===== src/rtl/out_capture_fifo.sv =====
// Capture FIFO for CPU output words: buffers up to DEPTH show-ahead entries, stops
// accepting after MAXCOUNT words and reports done once the buffer has drained.
module out_capture_fifo #(
    parameter int DATAWIDTH = 25,
    parameter int DEPTH     = 16,
    parameter int MAXCOUNT  = 2500
) (
    input  logic                     clock,
    input  logic                     reset,
    input  logic                     outFlag,
    input  logic [DATAWIDTH-1:0]     out,
    input  logic                     rdReady,
    output logic                     rdValid,
    output logic [DATAWIDTH-1:0]     rdData,
    output logic [$clog2(DEPTH):0]   count,
    output logic                     full,
    output logic                     overflow,
    output logic [15:0]              captured,
    output logic                     done
);

    localparam int AW = $clog2(DEPTH);
    localparam logic [AW:0] DEPTH_C   = (AW+1)'(DEPTH);
    localparam logic [15:0] LAST_WORD = 16'(MAXCOUNT - 1);

    typedef enum logic [1:0] {CAPTURE, DRAIN, FINISHED} state_t;

    state_t               state_reg, state_next;
    logic [DATAWIDTH-1:0] mem [DEPTH];
    logic [AW-1:0]        wr_ptr_reg, rd_ptr_reg;
    logic [AW:0]          count_reg, count_next;
    logic [15:0]          captured_reg;
    logic                 overflow_reg;
    logic                 push, pop, drop;

    assign full    = (count_reg == DEPTH_C);
    assign rdValid = (count_reg != '0);
    assign pop     = rdValid && rdReady;
    assign push    = outFlag && (state_reg == CAPTURE) && (!full || pop);
    assign drop    = outFlag && (state_reg == CAPTURE) && full && !pop;

    assign count_next = count_reg + {{AW{1'b0}}, push} - {{AW{1'b0}}, pop};

    // Storage is deliberately left out of reset; it is unobservable while empty.
    always_ff @(posedge clock) begin
        if (push) begin
            mem[wr_ptr_reg] <= out;
        end
    end

    assign rdData = mem[rd_ptr_reg];

    always_ff @(posedge clock or posedge reset) begin
        if (reset) begin
            wr_ptr_reg   <= '0;
            rd_ptr_reg   <= '0;
            count_reg    <= '0;
            captured_reg <= '0;
            overflow_reg <= 1'b0;
            state_reg    <= CAPTURE;
        end else begin
            if (push) begin
                wr_ptr_reg   <= wr_ptr_reg + AW'(1);
                captured_reg <= captured_reg + 16'd1;
            end
            if (pop) begin
                rd_ptr_reg <= rd_ptr_reg + AW'(1);
            end
            if (drop) begin
                overflow_reg <= 1'b1;
            end
            count_reg <= count_next;
            state_reg <= state_next;
        end
    end

    // Drain completes on the edge where occupancy (after this cycle's pop) reaches zero.
    always_comb begin
        state_next = state_reg;
        case (state_reg)
            CAPTURE:  if (push && captured_reg == LAST_WORD) state_next = DRAIN;
            DRAIN:    if (count_next == '0) state_next = FINISHED;
            FINISHED: state_next = FINISHED;
            default:  state_next = CAPTURE;
        endcase
    end

    assign count    = count_reg;
    assign overflow = overflow_reg;
    assign captured = captured_reg;
    assign done     = (state_reg == FINISHED);

endmodule


===== config.mk =====
export PLATFORM = asap7
export DESIGN_NAME = out_capture_fifo
export DESIGN_NICKNAME = d
export VERILOG_FILES = /design/src/rtl/out_capture_fifo.sv
export SDC_FILE = /design/constraint.sdc
export NUM_CORES = 1
export LEC_CHECK = 0
export ABC_AREA = 1
export BUFFER_PORTS_ARGS = -buffer_cell BUFx2_ASAP7_75t_R
export CORE_MARGIN = 0.75
export CORE_UTILIZATION = 53
export CORNER = WC
export DETAILED_ROUTE_END_ITERATION = 8
export PLACE_DENSITY = 0.75
export SLEW_MARGIN = 20
export SYNTH_ARGS = -nofsm -noshare
export SYNTH_HDL_FRONTEND = slang
export SYNTH_SLANG_ARGS = --single-unit

===== constraint.sdc =====
# times in ps, capacitances in fF
create_clock -name clock -period 670 [get_ports clock]
set_input_delay 33.5 -clock clock [delete_from_list [all_inputs] [get_ports clock]]
set_output_delay 33.5 -clock clock [all_outputs]
set_load 1 [all_outputs]

### Word level (Yosys, flattened, before mapping)

Memories as Yosys holds them, arrays and structs flattened.
Cells that the tools add are included.

| cells by class | value |
|---|---|
| $add $sub $neg | 5 |
| equal/unequal tests | 6 |
| muxes and demuxes | 5 |
| reductions and logical operators | 13 |

Operator list:

| operator | number |
|---|---|
| adder 16 x 1 -> 16 bit, second input constant | 1 |
| == test 16 x 12 -> 1 bit, second input constant | 1 |
| adder 4 x 1 -> 4 bit, second input constant | 2 |
| logical AND 1 bit | 6 |
| case mux 2 bit (3 select lines) | 1 |
| adder 5 x 1 -> 5 bit | 1 |
| == test 5 bit, second input constant | 1 |
| zero test 5 bit | 1 |
| nonzero test 5 bit | 1 |
| subtractor 5 x 1 -> 5 bit | 1 |
| 2-to-1 mux 2 bit | 2 |
| == test 2 x 1 -> 1 bit, second input constant | 1 |
| == test 2 bit, second input constant | 1 |
| zero test 1 bit | 2 |
| zero test 2 bit | 1 |
| 2-to-1 mux 1 bit | 2 |
| inequality test 2 x 1 -> 1 bit, second input constant | 1 |
| inequality test 2 bit, second input constant | 1 |
| AND reduction 2 bit | 1 |
| logical OR 1 bit | 1 |

| storage, ports and cells | value |
|---|---|
| register bits | 32 |
| RAM bits | 400 |
| bits of input ports | 29 |
| output and inout port bits | 50 |
| logic and storage cells | 36 |
| memories | 1 |

Memory list:

| name | depth | bits a word | read ports | clocked after Yosys merged registers in | write ports | RTL line | source |
|---|---|---|---|---|---|---|---|
| mem | 16 | 25 | 1 | 0 | 1 | 29 | `logic [DATAWIDTH-1:0] mem [DEPTH];` |

### Depth between registers and ports, before layout

Gate-level depths: netlist of run 1.

| depth | value |
|---|---|
| depth after elaboration | 9 |
| gate-level depth with buffers | 16 |
| depth with buffers taken out | 15 |

### Worst setup path after synthesis of run 1

OpenSTA, ideal clock, no wires.

| path | value |
|---|---|
| path type | register -> register |
| start point | register count_reg[2] (netlist: count[2]) |
| end point | register state_reg[1] |
| library setup time | 37.1 ps |
| data arrival time | 611.2 ps |
| required time | 632.9 ps |
| setup slack | 21.7 ps |
| stages on the path, launching flop included | 15 |
| buffers on the path | 0 |
| cells stage by stage | DFFASRHQNx1 > NAND2x2 > NOR2x2 > AOI21x1 > NOR2x1 > OAI21x1 > FAx1 > XOR2x2 > INVx1 > NOR2x1 > INVx1 > AO21x1 > AOI21x1 > NAND2x1 > AOI21x1 |

| on the way | value |
|---|---|
| cells in the longest elaborated chain, start to end | 9 |

RTL lines:

| element | RTL line | source |
|---|---|---|
| start: declaration | 31 | `logic [AW:0] count_reg, count_next;` |
| start signal: assignment | 72 | `count_reg <= count_next;` |
| == test 5 bit / nonzero test 5 bit (equally long branches) | 36, 37 |  |
| zero test 1 bit / logical AND 1 bit (equally long branches) | 39, 38 |  |
| logical OR 1 bit | 39 | `assign push = outFlag && (state_reg == CAPTURE) && (!full \|\| pop);` |
| logical AND 1 bit | 39 |  |
| adder 5 x 1 -> 5 bit | 42 | `assign count_next = count_reg + {{AW{1'b0}}, push} - {{AW{1'b0}}, pop};` |
| subtractor 5 x 1 -> 5 bit (*) | 42 |  |
| named net count_next[2] | 31 |  |
| zero test 5 bit (*) | 82 | `DRAIN: if (count_next == '0) state_next = FINISHED;` |
| inequality test 2 bit (no line) (*) | -- |  |
| AND reduction 2 bit (no line) (*) | -- |  |
| end signal: assignment | 73 | `state_reg <= state_next;` |
| end: declaration | 28 | `state_t state_reg, state_next;` |

Mark *: on every way through the listed nets, which the timed path passes. The rest lies on a longest branch.
A chain may end at the register's enable or synchronous reset.

### Final worst setup path of run 1

| path | value |
|---|---|
| start point | register rd_ptr_reg[0] |
| end point | output rdData[13] |

| on the way | value |
|---|---|
| cells in the longest elaborated chain, start to end | 1 |

RTL lines:

| element | RTL line | source |
|---|---|---|
| start: declaration | 30 | `logic [AW-1:0] wr_ptr_reg, rd_ptr_reg;` |
| start signal: assignment | 67 | `rd_ptr_reg <= rd_ptr_reg + AW'(1);` |
| memory (16 x 25 bit) | -- |  |
| end: declaration | 14 | `output logic [DATAWIDTH-1:0] rdData,` |

No other way between the ends.

==> results of run 1 <==
[cells by family after synthesis]
family	share of synthesized area [%]
flops	45.0
fa+ha+maj	0.0713
simple gates	19.0
buf+inv	6.38
xor+xnor	1.23
other cells	0.0153
compound gates	28.3
[where the power goes]
group          internal, mW  switching (mW)
clock                 0.236           0.209
sequential            0.601         0.00507
combinational         0.330           0.433
total                  1.17           0.647
[final timing paths]
kind,from,endpoint,slack [ps],depth (start not counted)
setup / recovery,rd_ptr_reg[0],rdData[13],21,9
hold / removal,reset,captured[0],4,4
setup reg to reg,count[3],state_reg[1],33,15
hold reg to reg,captured[8],captured[8],94,1
max in group asynchronous,reset,rd_ptr_reg[3],612,4
min in group clock,out[11],mem[7][11],12,4
[layout by cell type (no fill, tap or decap), types with 3 or more instances in the layout]
cell type      n
NAND3x1        7
AND2x2         4
BUFx16f       22
OR4x1          3
INVx3          5
OAI21x1       12
AOI21x1      151
NOR2x1       452
BUFx6f        14
DFFHQNx1     400
INVx1         34
AO21x1       662
OR3x1         78
NAND2x2        4
BUFx3         14
BUFx8          3
DFFASRHQNx1   32
OA21x2        10
INVx2          8
BUFx4f         4
AND3x1        22
TIEHIx1       32
AO32x1        25
INVx5          3
BUFx10         4
XOR2x2        22
BUFx5         12
BUFx2        171
NAND2x1       29
[synth_stat cells (3+ instances only)]
master	number
AND2x2	4
DFFHQNx1	400
BUFx3	49
OAI21x1	12
NAND2x2	4
NAND3x1	7
AO21x1	662
DFFASRHQNx1	32
OR4x1	3
NOR2x1	452
AO32x1	25
XOR2x2	22
NAND2x1	29
AOI21x1	151
INVx1	38
AND3x1	22
OR3x1	78
BUFx2	161
OA21x2	10
INVx2	3
[per-stage QoR]
stage	worst slack [ps]	cell area, µm²	hold WS, ps	power (mW)	std cells
floorplan	21.7	287	46.2	1.26	2210
global placement	44.3	288	91.1	1.37	2314
detailed placement	34.5	288	92.2	1.37	2314
CTS	2.59	303	0.941	1.81	2419
global route	0.276	304	4.31	1.87	2423
finish	21.0	304	3.58	1.82	2423
[layer usage]
layer | part of all wire [%] | vias up
M6 | 0 | 0
M5 | 1.7 | 0
M3 | 49 | 1184
M2 | 39 | 10900
M7 | 0 | -
M4 | 11 | 73
M1 | - | 7410
[area by class of cell]
type	instances	share of cell area, %
Multi-Input combinational cell	1492	45.8
Tap cell	170	1.63
Timing Repair Buffer	209	5.65
Clock buffer	37	3.13
Inverter	41	0.653
Timing Repair inverter	3	0.0576
Sequential cell	432	42.4
Clock inverter	7	0.269
Tie cell	32	0.461
[critical path, stage by stage (launching register included)]
cell and delay, ps:
DFFASRHQNx1 95, BUFx6f 41, INVx5 31, BUFx6f 65, AO21x1 41, AO21x1 24, AND3x1 39, NOR2x1 17
AO32x1 70, BUFx2 41
[timing repair]
item,4_1_cts,5_1_grt
hold buffers,57,0
setup buffers,2,3
endpoints found under the hold margin,434,0
resized for setup,5,1
gates cloned,2,1
endpoints found under the setup margin,22,11
==> metrics.txt, run 1 <==
CTS buffer count=24; I/O pins=79; n_diodes=0; synth warn=1; Max FO, Critical Path=38; multi-input logic area=139 µm²; Via-to-Cell Ratio=8.09; share of cells above drive strength 1=13.7%; status=completed; largest net degree at the start of global routing=103; Avg Inst Size Synth=0.131 µm²; # DRC=0; Post-DRT Antenna Nets=0; endpoints failing setup=0; flops & latches, synth=432; DR WL M3=2970 µm; CP required=637 ps; Die Area=612 µm²; Chip Height=24.7 µm; register area=129 µm²; Arr. time, crit path=615 ps; Max H-tree Level=1; RSZ-0062 raised after global routing=no; GR Util M3=24.1%; top_reg_cell synth=DFFHQNx1; CP startpoint kind=register; Syn-to-layout area delta=6.19%; vias in the first global route=17,800; first-pass GRT wire length=9320 µm; worst-margin pin slew=243 ps; GRT Overall Usage=11.7%; Synth area leaders=DFFHQNx1 (41%), AO21x1 (20%), NOR2x1 (14%); clock slew at reported path FFs=25 ps; Final Slew Violations=0; fin crit period=649 ps; dominant cell type by area after synthesis=DFFHQNx1; Max-Slew Margin vs Limit=24.0%; fraction of registers with async set/reset=7.41%; top cell type's share of synthesized area=40.8%; hold crit path type=in2async; root buffer cell=BUFx8; crit end category=output port; die width=24.7 µm; DRT iter0 DRCs=493; setup TNS=0 ps; M2 Resource Use GR=29.4%; Max clock buf depth=3; pwr/cell area=5980 mW/mm²; Synth cell types=30; hpwl dp=3630 µm; Core Rows=85; drt pass-1 iters=4; CTS tree=built; Max Cap Viol=0; clk_skew=14.9 ps; Mapped Area=286 µm²; max reg flops=400; M4 WL=643 µm; M4 GRT Util=1.66%; WL final=6070 µm; Fill cells=2,622; later-pin clock latency in the skew report=137 ps; nets@finish=2,265; core area=533 µm²; Sink Count=432; Port Buffers=78; share of the yosys chip area belonging to registers=45.0%; GP Congestion=0.550; via count=19,600; Final period util=96.9%; maximum clock rate=1.54 GHz; Remaining Overflow, GRT=0; VDD IR max=2780 µV; Util after Layout=57.0%; WS Path Type=reg2out; WL/cell=2.51 µm; final hold violations=0; leak pwr=3560 nW; GR peak layer=M2; initial core utilization=53.7%; WL M2=2350 µm; cell count after synthesis=2,179
Note: power is estimated with default switching activity, not from simulation.
==> run 2, diff against run 1 <==
--- a/config.mk
+++ b/config.mk
@@ -5,13 +5,12 @@
 export SDC_FILE = /design/constraint.sdc
 export NUM_CORES = 1
 export LEC_CHECK = 0
-export ABC_AREA = 1
 export BUFFER_PORTS_ARGS = -buffer_cell BUFx2_ASAP7_75t_R
 export CORE_MARGIN = 0.75
 export CORE_UTILIZATION = 53
 export CORNER = WC
 export DETAILED_ROUTE_END_ITERATION = 8
-export PLACE_DENSITY = 0.75
+export PLACE_DENSITY = 0.72
 export SLEW_MARGIN = 20
 export SYNTH_ARGS = -nofsm -noshare
 export SYNTH_HDL_FRONTEND = slang
==> constraint.sdc (replaced) <==
# times in ps, capacitances in fF
create_clock -name clock -period 760 [get_ports clock]
set_input_delay 38 -clock clock [delete_from_list [all_inputs] [get_ports clock]]
set_output_delay 38 -clock clock [all_outputs]
set_load 1 [all_outputs]
==> run 2 against run 1 <==
Non-clock buffer count fell by 5. Sequential cell count did not move. Highest routed layer unchanged. Power increased by 66%. Synthesized area up 2.9%. Largest power group unchanged. Global-route usage rose by 0.18 points. Via count is 2.4% higher. Clock power fell by 12%.
==> metrics.txt, run 2 <==
GP Congestion=0.548; vias in the first global route=17,800; placed cell areas=297 µm²; adder-cell share of the synthesized area=0.0693%; hpwl dp=3760 µm; r2r endpoint=state_reg[0]; Final period util=96.7%; share of cells above drive strength 1=23.1%; I/O pins=79; Via-to-Cell Ratio=7.66; WL final=6220 µm; core area=553 µm²; Core Rows=87; top cell type's share of synthesized area=39.6%; Syn-to-layout area delta=6.41%; M4 WL=570 µm; synth cell count leaders=AO21x1 (461), DFFHQNx1 (400), NOR2x1 (345); register area=129 µm²; flops & latches, synth=432; Final Slew Violations=0; Hold Path Origin=out[17]; WS Path Type=reg2out; status=completed; Max-Slew Margin vs Limit=18.7%; worst r2r src=state_reg[0]; maximum clock rate=1.36 GHz; post-synthesis simple-gate area fraction=22.0%; Endpoint, Worst Hold=mem[12][17]; Post-CTS Setup Repair Bufs=0; Finished Cell Area=313 µm²; final hold violations=0; flop-to-flop setup slack=152 ps; total power draw=3.01 mW; Arr. time, crit path=697 ps; CP startpoint kind=register; Max FO, Critical Path=27; Die Area=629 µm²; n_diodes=0; pwr/cell area=9620 mW/mm²; worst reg2reg path depth=11; Chip Height=25.1 µm; Setup Slack @ Placement=154 ps; Synth area leaders=DFFHQNx1 (40%), AO21x1 (14%), NOR2x1 (10%); most common cell in the netlist=AO21x1; most common cell after layout, fill and taps aside=AO21x1; first-pass GRT wire length=9470 µm; clock slew at reported path FFs=28 ps; share of the yosys chip area belonging to registers=43.7%; fraction of registers with async set/reset=7.41%; leak pwr=3360 nW; die width=25.1 µm; drt pass-1 iters=5; setup TNS=0 ps; Post-DRT Antenna Nets=0; endpoints failing setup=0; max reg flops=400; multi-input logic area=140 µm²; VDD IR max=3600 µV; largest net degree at the start of global routing=83; fin crit period=735 ps; Hold Crit Depth=3; Remaining Overflow, GRT=0; Max Cap Viol=0; min setup slack post-route=24.7 ps; initial core utilization=53.3%; Fill cells=2,797; complex-gate fraction of the synthesized area=24.3%; synth warn=1; main combinational cell family by area after synthesis=compound AO/OA/AOI/OAI gates; CTS buffer count=25; Max H-tree Level=1; crit end category=output port; Synth cell types=33; Util after Layout=56.7%; Max clock buf depth=3; root buffer cell=BUFx8; GRT Overall Usage=11.8%; RSZ-0062 raised after global routing=no; hold crit path type=in2reg; CP required=722 ps; XOR/XNOR Fraction of Synth Area=1.26%; nets@finish=2,458; # DRC=0; cell count after synthesis=2,368; clk_skew=15.5 ps; dominant cell type by area after synthesis=DFFHQNx1; later-pin clock latency in the skew report=138 ps; worst-margin pin slew=260 ps; Mapped Area=295 µm²; Sink Count=432; top_reg_cell synth=DFFHQNx1; DR WL M3=3170 µm; highest-count cells in the layout ignoring fill and taps=AO21x1 (461), DFFHQNx1 (400), NOR2x1 (345); Port Buffers=78; WL/cell=2.37 µm; Avg Inst Size Synth=0.124 µm²; DRT iter0 DRCs=493; WL M2=2380 µm; CTS tree=built; via count=20,100
==> run 2: cells by family after synthesis <==
kind of cell | count (synthesis)
AND/OR/NAND/NOR | 729
XOR/XNOR | 23
other | 1
buffers and inverters | 443
flip-flops | 432
adder cells (fa/ha/maj) | 1
AO/OA/AOI/OAI | 739
==> run 2: repair_timing <==
action / 4_1_cts / 5_1_grt
hold buffers: 67 / 0
endpoints found under the hold margin: 433 / 0
resized for setup: 0 / 0
==> run 2: worst max path at each step <==
stage / end / start / slack (ps)
detailed placement: state_reg[0] / state_reg[0] / 154
global placement: state_reg[0] / state_reg[0] / 156
CTS: rdData[3] / rd_ptr_reg[0] / 30
global route: rdData[3] / rd_ptr_reg[0] / 6
floorplan: state_reg[0] / state_reg[1] / 204
finish: rdData[3] / rd_ptr_reg[0] / 25
==> run 2: cell type report <==
| cell class | count | share of cell area, % |
|---|---|---|
| clock inverter | 5 | 0.130 |
| tie | 32 | 0.447 |
| multi-input combinational | 1492 | 44.8 |
| timing repair buffer | 204 | 5.45 |
| inverter | 241 | 3.40 |
| clock buffer | 40 | 3.11 |
| tap | 174 | 1.62 |
| sequential | 432 | 41.1 |
==> run 2: report_power, final <==
part           internal [mW]  switching [mW]  total, mW
registers               1.02           0.198       1.22
clock network          0.210           0.182      0.392
logic                  0.772           0.630       1.40
==> run 2: layer usage <==
layer,track usage [%],share of wire [%]
M7,0,0
M6,0,0
M5,1.54,1.6
M4,1.39,9.2
M3,25.8,51
M2,28.4,38
==> run 2: worst max-delay path, stage by stage, from the launching register on <==
cell	delay, ps
DFFASRHQNx1	171
INVx2	122
OA211x2	108
AO21x1	36
AO21x1	31
AO21x1	42
BUFx2	40
==> run 2: metrics by stage <==
| stage | hold WS (ps) | cells |
|---|---|---|
| 2_1_floorplan | 50.7 | 2399 |
| 3_3_place_gp | 96.2 | 2498 |
| 3_5_place_dp | 96.2 | 2500 |
| 4_1_cts | 0.425 | 2612 |
| 5_1_grt | 0.178 | 2620 |
| 6_report | 3.90 | 2620 |
